[config.mk]
export PLATFORM = ihp-sg13g2
export DESIGN_NAME = seq_chunk_subtractor_flat
export DESIGN_NICKNAME = d
export VERILOG_FILES = /design/src/rtl/seq_chunk_subtractor_if.sv /design/src/rtl/seq_chunk_subtractor.sv /design/src/flat_wrapper.sv
export SDC_FILE = /design/constraint.sdc
export NUM_CORES = 1
export LEC_CHECK = 0
export ABC_CLOCK_PERIOD_IN_PS = 3000
export BUFFER_PORTS_ARGS = -buffer_cell sg13g2_buf_2
export CAP_MARGIN = 20
export CORE_MARGIN = 25
export CORE_UTILIZATION = 25
export CTS_CLUSTER_DIAMETER = 80
export DETAILED_ROUTE_END_ITERATION = 10
export PLACE_DENSITY_LB_ADDON = 0.12
export SLEW_MARGIN = 10
export SYNTH_ARGS = -nofsm -noshare
export SYNTH_HDL_FRONTEND = slang
export SYNTH_SLANG_ARGS = --single-unit
[constraint.sdc]
create_clock -name Clk -period 3 [get_ports Clk]
set_input_delay 0.6 -clock Clk [delete_from_list [all_inputs] [get_ports Clk]]
set_output_delay 0.6 -clock Clk [all_outputs]
set_load 0.02 [all_outputs]
[src/rtl/seq_chunk_subtractor_if.sv]
// Operand/result channel bundle for the sliced subtractor.
// The master side is the producer of operands and the consumer of results.
interface seq_chunk_subtractor_if #(
    parameter int WIDTH = 128
);
    logic             InValid;
    logic             InReady;
    logic [WIDTH-1:0] A;
    logic [WIDTH-1:0] B;
    logic             BorrowIn;
    logic             OutValid;
    logic             OutReady;
    logic [WIDTH-1:0] D;
    logic             BorrowOut;
    logic             Zero;
    logic             Ovf;

    modport master (
        output InValid, A, B, BorrowIn, OutReady,
        input  InReady, OutValid, D, BorrowOut, Zero, Ovf
    );

    modport slave (
        input  InValid, A, B, BorrowIn, OutReady,
        output InReady, OutValid, D, BorrowOut, Zero, Ovf
    );
endinterface

[src/rtl/seq_chunk_subtractor.sv]
// Multi-cycle D = A - B - BorrowIn, one CHUNK-bit slice per cycle, LSB slice first.
// The inter-slice borrow is registered so only a CHUNK-bit subtractor sits in the critical path.
module seq_chunk_subtractor #(
    parameter int WIDTH = 128,
    parameter int CHUNK = 32
) (
    input  logic                  Clk,
    input  logic                  Rst,
    seq_chunk_subtractor_if.slave subIf
);
    localparam int NCHUNK = WIDTH / CHUNK;
    localparam int CNTW   = (NCHUNK > 1) ? $clog2(NCHUNK) : 1;
    localparam logic [CNTW-1:0] LAST = CNTW'(NCHUNK - 1);

    typedef enum logic [1:0] {IDLE, RUN, DONE} state_t;

    state_t           state_q, state_d;
    logic [CNTW-1:0]  cnt_q, cnt_d;
    logic             borrow_q, borrow_d;
    logic [WIDTH-1:0] a_q, a_d;
    logic [WIDTH-1:0] b_q, b_d;
    logic [WIDTH-1:0] d_q, d_d;
    logic             borrowOut_q, borrowOut_d;
    logic             zero_q, zero_d;
    logic             ovf_q, ovf_d;

    logic [CHUNK-1:0] aSlice, bSlice;
    logic [CHUNK:0]   diff;
    logic [WIDTH-1:0] dMerged;
    int               sliceBase;

    // Slice datapath: dMerged is the result word with the current slice already written in,
    // so the flags can be derived from it on the last slice.
    always_comb begin
        sliceBase = int'(cnt_q) * CHUNK;
        aSlice    = a_q[sliceBase +: CHUNK];
        bSlice    = b_q[sliceBase +: CHUNK];
        diff      = {1'b0, aSlice} - {1'b0, bSlice} - {{CHUNK{1'b0}}, borrow_q};
        dMerged   = d_q;
        dMerged[sliceBase +: CHUNK] = diff[CHUNK-1:0];
    end

    always_ff @(posedge Clk) begin
        if (!Rst) begin
            state_q     <= IDLE;
            cnt_q       <= '0;
            borrow_q    <= 1'b0;
            a_q         <= '0;
            b_q         <= '0;
            d_q         <= '0;
            borrowOut_q <= 1'b0;
            zero_q      <= 1'b0;
            ovf_q       <= 1'b0;
        end else begin
            state_q     <= state_d;
            cnt_q       <= cnt_d;
            borrow_q    <= borrow_d;
            a_q         <= a_d;
            b_q         <= b_d;
            d_q         <= d_d;
            borrowOut_q <= borrowOut_d;
            zero_q      <= zero_d;
            ovf_q       <= ovf_d;
        end
    end

    always_comb begin
        state_d     = state_q;
        cnt_d       = cnt_q;
        borrow_d    = borrow_q;
        a_d         = a_q;
        b_d         = b_q;
        d_d         = d_q;
        borrowOut_d = borrowOut_q;
        zero_d      = zero_q;
        ovf_d       = ovf_q;
        case (state_q)
            IDLE: begin
                if (subIf.InValid) begin
                    a_d      = subIf.A;
                    b_d      = subIf.B;
                    borrow_d = subIf.BorrowIn;
                    cnt_d    = '0;
                    state_d  = RUN;
                end
            end
            RUN: begin
                d_d      = dMerged;
                borrow_d = diff[CHUNK];
                if (cnt_q == LAST) begin
                    // Overflow compares the sign bits of the captured operands, not the live inputs.
                    borrowOut_d = diff[CHUNK];
                    zero_d      = (dMerged == '0);
                    ovf_d       = (a_q[WIDTH-1] != b_q[WIDTH-1]) && (dMerged[WIDTH-1] != a_q[WIDTH-1]);
                    state_d     = DONE;
                end else begin
                    cnt_d = cnt_q + 1'b1;
                end
            end
            DONE: begin
                if (subIf.OutReady) begin
                    state_d = IDLE;
                end
            end
            default: state_d = IDLE;
        endcase
    end

    always_comb begin
        subIf.InReady   = Rst && (state_q == IDLE);
        subIf.OutValid  = (state_q == DONE);
        subIf.D         = d_q;
        subIf.BorrowOut = borrowOut_q;
        subIf.Zero      = zero_q;
        subIf.Ovf       = ovf_q;
    end
endmodule
[src/flat_wrapper.sv]
// flat-port wrapper written by rule: the top's interface ports become plain ports
module seq_chunk_subtractor_flat 
#(
    parameter int WIDTH = 128,
    parameter int CHUNK = 32
)
  (Clk, Rst, subIf_InValid, subIf_A, subIf_B, subIf_BorrowIn, subIf_OutReady, subIf_InReady, subIf_OutValid, subIf_D, subIf_BorrowOut, subIf_Zero, subIf_Ovf);
  seq_chunk_subtractor_if #(.WIDTH(WIDTH)) subIf_i ();
  input  logic Clk;
  input  logic Rst;
  input wire logic [$bits(subIf_i.InValid)-1:0] subIf_InValid;
  input wire logic [$bits(subIf_i.A)-1:0] subIf_A;
  input wire logic [$bits(subIf_i.B)-1:0] subIf_B;
  input wire logic [$bits(subIf_i.BorrowIn)-1:0] subIf_BorrowIn;
  input wire logic [$bits(subIf_i.OutReady)-1:0] subIf_OutReady;
  output wire logic [$bits(subIf_i.InReady)-1:0] subIf_InReady;
  output wire logic [$bits(subIf_i.OutValid)-1:0] subIf_OutValid;
  output wire logic [$bits(subIf_i.D)-1:0] subIf_D;
  output wire logic [$bits(subIf_i.BorrowOut)-1:0] subIf_BorrowOut;
  output wire logic [$bits(subIf_i.Zero)-1:0] subIf_Zero;
  output wire logic [$bits(subIf_i.Ovf)-1:0] subIf_Ovf;
  assign subIf_i.InValid = subIf_InValid;
  assign subIf_i.A = subIf_A;
  assign subIf_i.B = subIf_B;
  assign subIf_i.BorrowIn = subIf_BorrowIn;
  assign subIf_i.OutReady = subIf_OutReady;
  assign subIf_InReady = subIf_i.InReady;
  assign subIf_OutValid = subIf_i.OutValid;
  assign subIf_D = subIf_i.D;
  assign subIf_BorrowOut = subIf_i.BorrowOut;
  assign subIf_Zero = subIf_i.Zero;
  assign subIf_Ovf = subIf_i.Ovf;
  seq_chunk_subtractor #(.WIDTH(WIDTH), .CHUNK(CHUNK)) u_core (.Clk(Clk), .Rst(Rst), .subIf(subIf_i));
endmodule
==> results_dict.tcl, run 1 <==
set metrics [dict create \
    cts_tree "built" \
    hold_violations 0 \
    slew_headroom_pct 79.9 \
    drive_above_1_share_pct 16.3 \
    critPathMaxStageDelay_ns 0.26 \
    port-buffer-count 393 \
    vias 21600 \
    clock_sinks 392 \
    syn_avg_cell_area_sq_um 15.6 \
    yosysTopAreaCellShare_pct 45.3 \
    rrSetupSlack_ns -0.11 \
    yosysUniqueCellTypes 40 \
    violations "max-fanout violations, negative setup slack" \
    finalClockSkew_ns 0.0483 \
    ctsHtreeMaxLevel 4 \
    clk_path_buf_depth 3 \
    layout-area-overhead-vs-synth_pct 31.0 \
    final.setup.tns_ns -0.125 \
    gp_congestion 0.543 \
    synthTopCellsByArea "dfrbpq_1, a21oi_1, nand2b_1" \
    required_ns 3.18 \
    grt_start_max_net_pins 17 \
    peakVddDrop_uv 4800 \
    clkPwrFrac_pct 35.8 \
    stdcell_count 3912 \
    drt_wl_total_um 132000 \
    grt_pass1_vias 23400 \
    seq_area_sq_um 19200 \
    num_io_pins 394 \
    diodes 0 \
    rows 108 \
    powerDensity_nw_per_um2 317 \
    vias_per_cell 5.52 \
    combPwrFrac_pct 21.0 \
    worstSetupEndpointType "register" \
    final_nets 4145 \
    clk_pin_slew_ns 0.03 \
    rsz0062_at_grt "true" \
    ys_seq_area_share_pct 45.3 \
    setup_ws_ns -0.109 \
    cts-hold-fix-buffers 0 \
    cts_buffers 76 \
    crit_buf_inv 7 \
    antenna_found_initial 0 \
    path_cells "buf_16 -> buf_1 -> mux4_1 -> nand2b_1 -> a221oi_1 -> or3_1 -> o21ai_1 -> a221oi_1 -> buf_8 -> buf_2 -> buf_8 -> o21ai_1 -> buf_1 -> xor2_1 -> buf_2 -> a21oi_1 -> or2_1 -> a21o_1 -> nor4_2 -> nand4_1 -> o21ai_1" \
    startpoint_type "register" \
    netlist_instances 2718 \
    worst_pin_slew_ns 0.503 \
    finalMaxSlewViolations 0 \
    dp.cells 3765 \
    status "complete, but fails checks" \
    grt_usage_pct 7.88 \
    drv_fanout 1 \
    num-fill-cells 11300 \
    p_seq_share_pct 43.2 \
    dr.pass1.iters 5 \
    path_class "reg2reg" \
    syn_area_sq_um 42400 \
    drc_errors 0 \
    cpMostUsedCell "o21ai_1" \
    ys_ff_latch 392 \
    finalInstanceArea_sq_um 55500 \
    post-route-period-util_pct 104 \
    grt_overflow 0 \
    crit_family "compound AO/OA/AOI/OAI gates" \
    drt_iter0_drc 936 \
    detailed_place_hpwl_um 110000 \
    intPower_mw 13.4 \
    start_util_pct 25.2 \
    clock_latency_ns 0.36 \
    grt_pass1_wl_um 187000 \
    clockRootBuffer "buf_16" \
    sw_frac_of_total_pct 23.8 \
    hold_class "reg2reg" \
    leakage_nw 7270 \
    ant_nets 0 \
    maxCapViolations 0 \
    slowest_stage "a221oi_1" \
    ys_warn_count 1 \
    cp_max_fo 6 \
    die-area_sq_um 213000 \
    synth_ff_type "dfrbpq_1" \
    die_h_um 462 \
    multi_input_area_sq_um 20400 \
    wl_per_cell_um 33.9 \
    finalSetupViolations 2 \
    coreArea_sq_um 168000 \
    die_w_um 462 \
    synth_area_leader_cell "dfrbpq_1" \
    worstPathArrival_ns 3.29 \
    min_period_ns 3.11 \
    max_freq_mhz 322 \
    n_tap_cell 0 \
    switchingPower_mw 4.19 \
    placed_area_sq_um 50700 \
]
[path summary, 6_finish.rpt]
| kind | start | to | cells past startpoint |
|---|---|---|---|
| worst min register to register | u_core.subIf.D[96]$_SDFFE_PN0P_ | u_core.subIf.D[96]$_SDFFE_PN0P_ | 2 |
| worst max-delay path | u_core.cnt_q[0]$_SDFFE_PN0P_ | u_core.subIf.Zero$_SDFFE_PN0P_ | 21 |
| worst max register to register | u_core.cnt_q[0]$_SDFFE_PN0P_ | u_core.subIf.Zero$_SDFFE_PN0P_ | 21 |
| worst min-delay path | u_core.subIf.D[96]$_SDFFE_PN0P_ | u_core.subIf.D[96]$_SDFFE_PN0P_ | 2 |
[placed cells by master, fill, tap and decap left out, types with 28 or more instances in the layout]
cell type  instances
xnor2_1           37
nor2b_1           45
nand3_1           33
nand2b_1         309
buf_8             33
buf_2            447
a221oi_1          34
mux4_1            64
and2_1            42
tiehi            392
or2_1             28
buf_16            92
dfrbpq_1         391
nor2_1           230
o21ai_1          110
nor4_1            35
buf_1            481
inv_1             39
nand2_1          385
a21oi_1          377
nor3_1            86
[cell families after synthesis]
group	synth area share (%)
xor+xnor	2.19
buf+inv	6.79
mux	6.96
flops	45.3
simple gates	25.7
other cells	0.0171
compound gates	13.0
[stage by stage]
stage / setup WS (ns) / hold WS (ns) / total power [mW] / utilization, %
2_1_floorplan: 0.188 / 0.283 / 9.67 / -
4_1_cts: -0.0985 / 0.300 / 17.6 / 32.8
3_3_place_gp: -0.133 / 0.293 / 11.2 / 30.2
3_5_place_dp: -0.180 / 0.293 / 11.2 / 30.2
5_1_grt: -0.325 / 0.198 / 18.3 / 33.1
6_report: -0.109 / 0.296 / 17.6 / 33.1
[routing by layer]
| layer | global-route usage (%) | wire length, um | vias to the layer above |
|---|---|---|---|
| Metal5 | 0 | 60 | - |
| Metal4 | 0 | 1350 | 8 |
| Metal3 | 15.3 | 70300 | 206 |
| Metal2 | 16.2 | 60700 | 9824 |
| Metal1 | - | - | 11500 |
[registers in the layout (all words and copies together) (netlist names)]
register	flops
u_core.a_q	128
u_core.b_q	128
u_core.borrow_q	1
u_core.cnt_q	2
u_core.state_q	2
u_core.subIf.BorrowOut	1
u_core.subIf.D	128
u_core.subIf.Ovf	1
u_core.subIf.Zero	1
[power groups by stage]
stage          Sequential, mW  Combinational (mW)  Clock (mW)
2_1_floorplan            7.61                2.06           0
3_3_place_gp             7.66                3.55           0
3_5_place_dp             7.66                3.54           0
4_1_cts                  7.60                3.61        6.38
5_1_grt                  7.62                4.08        6.62
6_report                 7.60                3.70        6.30
[cells in the mapped netlist (8+ instances only)]
master	instances
inv_1	36
buf_1	202
and3_1	11
nand2_1	385
a21oi_1	380
or2_1	28
o21ai_1	110
nand2b_1	310
buf_2	35
nand4_1	8
mux2_1	27
a21o_1	27
nand3_1	33
or3_1	15
dfrbpq_1	392
nor3_1	89
mux4_1	64
nor4_1	42
a22oi_1	16
nor2_1	236
buf_4	28
a221oi_1	34
or4_1	9
and2_1	42
nor2b_1	47
xnor2_1	37
xor2_1	27
nand3b_1	10
[worst min-delay path, cell delays in order (launching register included)]
cell and delay [ns]:
dfrbpq_1 0.17, nand2_1 0.03, a21oi_1 0.05
[area by class of cell]
class | count | area share [%]
Clock buffer | 91 | 7.24
Clock inverter | 15 | 0.219
Inverter | 37 | 0.366
Multi-Input combinational cell | 2009 | 36.8
Sequential cell | 392 | 34.6
Tie cell | 392 | 5.13
Timing Repair Buffer | 976 | 15.6
[what timing repair did]
item                                    in CTS  in global routing
setup buffers                               18                 24
endpoints found under the setup margin      12                 37
resized for setup                           16                 42
pin swaps                                   22                 34
cloned                                       0                  0
(Power assumes the default switching activity.)
==> inputs of run 2 (changes only) <==
--- a/config.mk
+++ b/config.mk
@@ -9,9 +9,7 @@
 export BUFFER_PORTS_ARGS = -buffer_cell sg13g2_buf_2
 export CAP_MARGIN = 20
-export CORE_MARGIN = 25
 export CORE_UTILIZATION = 25
 export CTS_CLUSTER_DIAMETER = 80
 export DETAILED_ROUTE_END_ITERATION = 10
-export PLACE_DENSITY_LB_ADDON = 0.12
 export SLEW_MARGIN = 10
 export SYNTH_ARGS = -nofsm -noshare
==> constraint.sdc (replaced) <==
create_clock -name Clk -period 3 [get_ports Clk]
set_input_delay 0.3 -clock Clk [delete_from_list [all_inputs] [get_ports Clk]]
set_output_delay 0.3 -clock Clk [all_outputs]
set_load 0.02 [all_outputs]
==> run 2 against run 1 <==
  * The flow still finishes with violations (max-fanout violations, negative setup slack)
  * Sequential power about the same
  * Worst setup slack got worse by 0.067 ns
  * Critical path depth increased by 7
  * Count of clock-buffer cells in the layout decreased by 19
  * Clock skew decreased by 0.025 ns
  * Critical endpoint unchanged
  * Largest cell class unchanged
==> results_dict.tcl, run 2 (synthesized netlist as in run 1, its figures left out) <==
set metrics [dict create \
    cp_max_fo 6 \
    combPwrFrac_pct 21.6 \
    clock_latency_ns 0.31 \
    maxCapViolations 0 \
    rows 108 \
    cpMostUsedCell "buf_1" \
    slew_headroom_pct 82.1 \
    worst_r2r_path_depth 28 \
    detailed_place_hpwl_um 101000 \
    slowest_stage "mux4_1" \
    max_freq_mhz 315 \
    drt_wl_total_um 121000 \
    cts-hold-fix-buffers 0 \
    final_cell_mix "buf_1, buf_2, tiehi" \
    rsz0062_at_grt "true" \
    grt_start_max_net_pins 9 \
    regToRegEndpoint "u_core.subIf.Zero$_SDFFE_PN0P_" \
    intPower_mw 12.4 \
    n_tap_cell 0 \
    ant_nets 0 \
    final_common_cell "buf_1" \
    vias 21600 \
    switchingPower_mw 3.84 \
    die_h_um 447 \
    required_ns 3.16 \
    drive_above_1_share_pct 15.4 \
    worst_pin_slew_ns 0.449 \
    wl_per_cell_um 31.7 \
    p_seq_share_pct 46.7 \
    cp-endpoint "u_core.subIf.Zero$_SDFFE_PN0P_" \
    rrSetupSlack_ns -0.18 \
    finalClockSkew_ns 0.0232 \
    drv_fanout 1 \
    powerDensity_nw_per_um2 301 \
    grt_overflow 0 \
    coreArea_sq_um 168000 \
    ctsHtreeMaxLevel 3 \
    violations "max-fanout violations, negative setup slack" \
    die-area_sq_um 199000 \
    vias_per_cell 5.62 \
    fin_util_pct 32.3 \
    gp_congestion 0.579 \
    clk_pin_slew_ns 0.03 \
    dr.pass1.iters 5 \
    die_w_um 447 \
    worstSetupEndpointType "register" \
    drc_errors 0 \
    num_io_pins 394 \
    status "complete, but fails checks" \
    path_class "reg2reg" \
    leakage_nw 7350 \
    final_nets 4078 \
    post-route-period-util_pct 106 \
    finalSetupViolations 6 \
    timing.critical_path.from "u_core.cnt_q[0]$_SDFFE_PN0P_" \
    clock_sinks 392 \
    hold_violations 0 \
    drt_iter0_drc 1088 \
    cts_tree "built" \
    setup_ws_ns -0.177 \
    grt_usage_pct 7.62 \
    preCtsSetupSlack_ns -0.255 \
    startpoint_type "register" \
    grt_pass1_wl_um 174000 \
    finalMaxSlewViolations 0 \
    layout-area-overhead-vs-synth_pct 27.8 \
    regToRegStartpoint "u_core.cnt_q[0]$_SDFFE_PN0P_" \
    clockRootBuffer "buf_16" \
    min_period_ns 3.18 \
    final.setup.tns_ns -0.475 \
    critPathMaxStageDelay_ns 0.28 \
    grt_pass1_vias 22500 \
    sw_frac_of_total_pct 23.6 \
    port-buffer-count 393 \
    peakVddDrop_uv 5250 \
    antenna_found_initial 0 \
    clkPwrFrac_pct 31.7 \
    cts_buffers 64 \
    start_util_pct 25.2 \
    worstPathArrival_ns 3.34 \
    hold_class "in2reg" \
    clk_path_buf_depth 3 \
]
run 2: per-layer routing:
metal / up-vias / routed length, um / GRT usage (%)
Metal3: 358 / 63000 / 14.5
Metal2: 9811 / 56100 / 16.0
Metal5: - / 120 / 0
Metal1: 11400 / - / -
Metal4: 12 / 2140 / 0.0373
run 2: worst min path at each step:
stage	slack, ns	depth (start not counted)	to	from
3_5_place_dp	0.30	2	u_core.subIf.D[119]$_SDFFE_PN0P_	u_core.subIf.D[119]$_SDFFE_PN0P_
6_report	0.17	3	u_core.b_q[82]$_SDFFE_PN0P_	subIf_B[82]
5_1_grt	0.02	3	u_core.b_q[16]$_SDFFE_PN0P_	subIf_B[16]
4_1_cts	0.09	3	u_core.b_q[62]$_SDFFE_PN0P_	subIf_B[62]
3_3_place_gp	0.29	2	u_core.subIf.D[96]$_SDFFE_PN0P_	u_core.subIf.D[96]$_SDFFE_PN0P_
2_1_floorplan	0.28	2	u_core.a_q[32]$_SDFFE_PN0P_	u_core.a_q[32]$_SDFFE_PN0P_
run 2: timing repair:
item,in CTS,in global routing
gates resized for setup,4,70
endpoints found under the setup margin,23,61
setup buffers,9,37
cloned,0,0
pin swaps,8,31
endpoints found under the hold margin,0,0
run 2: per-stage QoR:
step	instance area [sq um]	cells	hold slack, ns	power, mW
6_report	54100	3835	0.166	16.3
3_3_place_gp	50100	3706	0.290	10.8
4_1_cts	53500	3793	0.0935	16.0
3_5_place_dp	50100	3706	0.296	10.9
5_1_grt	54100	3829	0.0205	16.8
2_1_floorplan	45200	3109	0.283	9.67
run 2: power by group through the flow:
stage                     Combinational [mW]  Sequential, mW  Clock [mW]
after floorplan                         2.06            7.61           0
after global placement                  3.21            7.64           0
after detailed placement                3.24            7.64           0
after CTS                               3.27            7.59        5.19
after global routing                    3.83            7.61        5.40
final                                   3.52            7.59        5.16
run 2: cell type report:
class / instances / area (sq um)
Fill cell: 11100 / 114000
Sequential cell: 392 / 19200
Multi-Input combinational cell: 2009 / 20400
Antenna cell: 6 / 32.7
Clock inverter: 6 / 47.2
Timing Repair Buffer: 921 / 8140
Tie cell: 392 / 2840
Inverter: 37 / 203
Clock buffer: 72 / 3220
run 2: critical path: cells and delay by family, from the launching register on:
family / cells / cell delay (ns)
DFF: 1 / 0.21
and+or+nand+nor: 7 / 0.95
buffers and inverters: 17 / 1.19
AOI/OAI and AO/OA: 3 / 0.41
muxes: 1 / 0.28
==> inputs of run 3 (changes only) <==
Settings changed: GPL_TIMING_DRIVEN set to 0.
==> run 3 against run 2 <==
  * The run ends with negative setup slack unresolved
  * Largest power group unchanged
  * Worst setup slack got worse by 0.30 ns
  * Final area rose by 2.5%
  * First-iteration DRC count increased by 64%
  * Largest cell class unchanged
  * Flip-flop and latch count unchanged
==> results_dict.tcl, run 3 (synthesized netlist as in run 1, its figures left out) <==
set metrics [dict create \
    clk_path_buf_depth 3 \
    port-buffer-count 392 \
    final.setup.tns_ns -4.37 \
    start_util_pct 25.2 \
    clock_latency_ns 0.31 \
    worstSetupEndpointType "register" \
    peakVddDrop_uv 7380 \
    cp_max_fo 8 \
    final_nets 4096 \
    path_class "reg2reg" \
    final_common_cell "buf_2" \
    required_ns 3.18 \
    grt_start_max_net_pins 9 \
    status "complete, but fails checks" \
    max_freq_mhz 288 \
    setup_ws_ns -0.475 \
    final_cell_mix "buf_2, tiehi, dfrbpq_1" \
    ant_nets 0 \
    cts-hold-fix-buffers 0 \
    n_tap_cell 0 \
    grt_pass1_wl_um 208000 \
    gp_congestion 0.572 \
    diodes 0 \
    leakage_nw 7310 \
    worst_r2r_path_depth 26 \
    rows 108 \
    hold_violations 0 \
    cts_buffers 61 \
    drt_wl_total_um 154000 \
    maxCapViolations 0 \
    detailed_place_hpwl_um 127000 \
    fin_util_pct 33.1 \
    powerDensity_nw_per_um2 301 \
    vias_per_cell 6.02 \
    antenna_found_initial 0 \
    clk_pin_slew_ns 0.03 \
    num_io_pins 394 \
    die-area_sq_um 199000 \
    wl_per_cell_um 40.1 \
    drt_iter0_drc 1789 \
    grt_pass1_vias 22900 \
    slew_headroom_pct 81.4 \
    hold_class "in2reg" \
    finalSetupViolations 28 \
    coreArea_sq_um 168000 \
    die_h_um 447 \
    vias 23100 \
    clock_sinks 392 \
    grt_usage_pct 9.63 \
    holdWs_ns 0.169 \
    finalMaxSlewViolations 0 \
    startpoint_type "register" \
    rsz0062_at_grt "true" \
    worstPathArrival_ns 3.65 \
    ctsHtreeMaxLevel 3 \
    clockRootBuffer "buf_16" \
    drv_fanout 0 \
    worstHoldPathCells 3 \
    cts_tree "built" \
    post-route-period-util_pct 116 \
    die_w_um 447 \
    grt_overflow 0 \
    finalClockSkew_ns 0.0147 \
    layout-area-overhead-vs-synth_pct 31.0 \
    drive_above_1_share_pct 19.1 \
    min_period_ns 3.47 \
    drc_errors 0 \
    dr.pass1.iters 5 \
    violations "negative setup slack" \
    worst_pin_slew_ns 0.468 \
]
==> run 3: changes by cell type in the layout (fill, tap and decap cells not counted), sizes merged <==
cell / previous run / this run
inv: 43 / 42
antennanp: 6 / 0
buf: 993 / 1009
==> run 3: path summary, 6_finish.rpt <==
| check | slack, ns | end | start |
|---|---|---|---|
| min | 0.17 | u_core.b_q[69]$_SDFFE_PN0P_ | subIf_B[69] |
| min reg2reg | 0.30 | u_core.subIf.D[96]$_SDFFE_PN0P_ | u_core.subIf.D[96]$_SDFFE_PN0P_ |
| max reg2reg | -0.47 | u_core.subIf.Zero$_SDFFE_PN0P_ | u_core.cnt_q[1]$_SDFFE_PN0P_ |
| max | -0.47 | u_core.subIf.Zero$_SDFFE_PN0P_ | u_core.cnt_q[1]$_SDFFE_PN0P_ |
==> run 3: power by group <==
group	switching [mW]	internal [mW]	total, mW
clock network	1.77	3.25	5.03
logic	2.23	1.88	4.10
registers	0.148	7.44	7.59
==> run 3: metal layers <==
layer	vias to the layer above	share of wire [%]	wire length [um]	global-route usage, %
Metal4	69	4.9	7600	0.390
Metal1	11400	-	-	-
Metal2	10700	47	72500	21.6
Metal5	-	0.66	1020	0.128
Metal3	965	47	73200	16.7
==> run 3: what timing repair did <==
item,4_1_cts,5_1_grt
gates resized for setup,155,127
pin swaps,44,47
endpoints found under the setup margin,136,87
hold endpoints to repair,0,0
setup buffers,81,42
==> run 3: worst max-delay path, cell delays in order (launching register included) <==
cell and delay (ns):
dfrbpq_2 0.23, buf_16 0.10, buf_16 0.07, buf_16 0.07, buf_16 0.08, buf_8 0.08, buf_8 0.09, buf_8 0.09
buf_8 0.10, buf_8 0.09, buf_8 0.10, mux4_1 0.23, xnor2_1 0.15, xnor2_1 0.12, buf_2 0.11, buf_4 0.12
or2_1 0.09, or2_1 0.08, a21oi_2 0.08, nor4_2 0.14, nand2_1 0.10, nor4_2 0.11, nand3_1 0.23, nor4_2 0.22
and4_1 0.19, nand4_1 0.15, o21ai_1 0.11
==> run 3: final cells by class <==
| class | count | area [sq um] |
|---|---|---|
| fillers | 11100 | 112000 |
| clock buffers | 67 | 3040 |
| multi-input cells | 2009 | 20700 |
| tie cells | 392 | 2840 |
| clock inverters | 5 | 41.7 |
| inverters | 37 | 203 |
| plain buffers | 261 | 2760 |
| flip-flops and latches | 392 | 19200 |
| repair buffers | 681 | 6700 |
==> run 3: stage by stage <==
stage	instance area, sq um	power (mW)	std cells	setup slack [ns]
after floorplan	45200	9.67	3109	0.188
after global placement	48700	10.8	3501	-0.575
after detailed placement	50000	10.9	3672	-2.85
after CTS	54500	16.2	3811	-0.415
after global routing	55500	17.2	3844	-0.605
final	55500	16.7	3844	-0.475
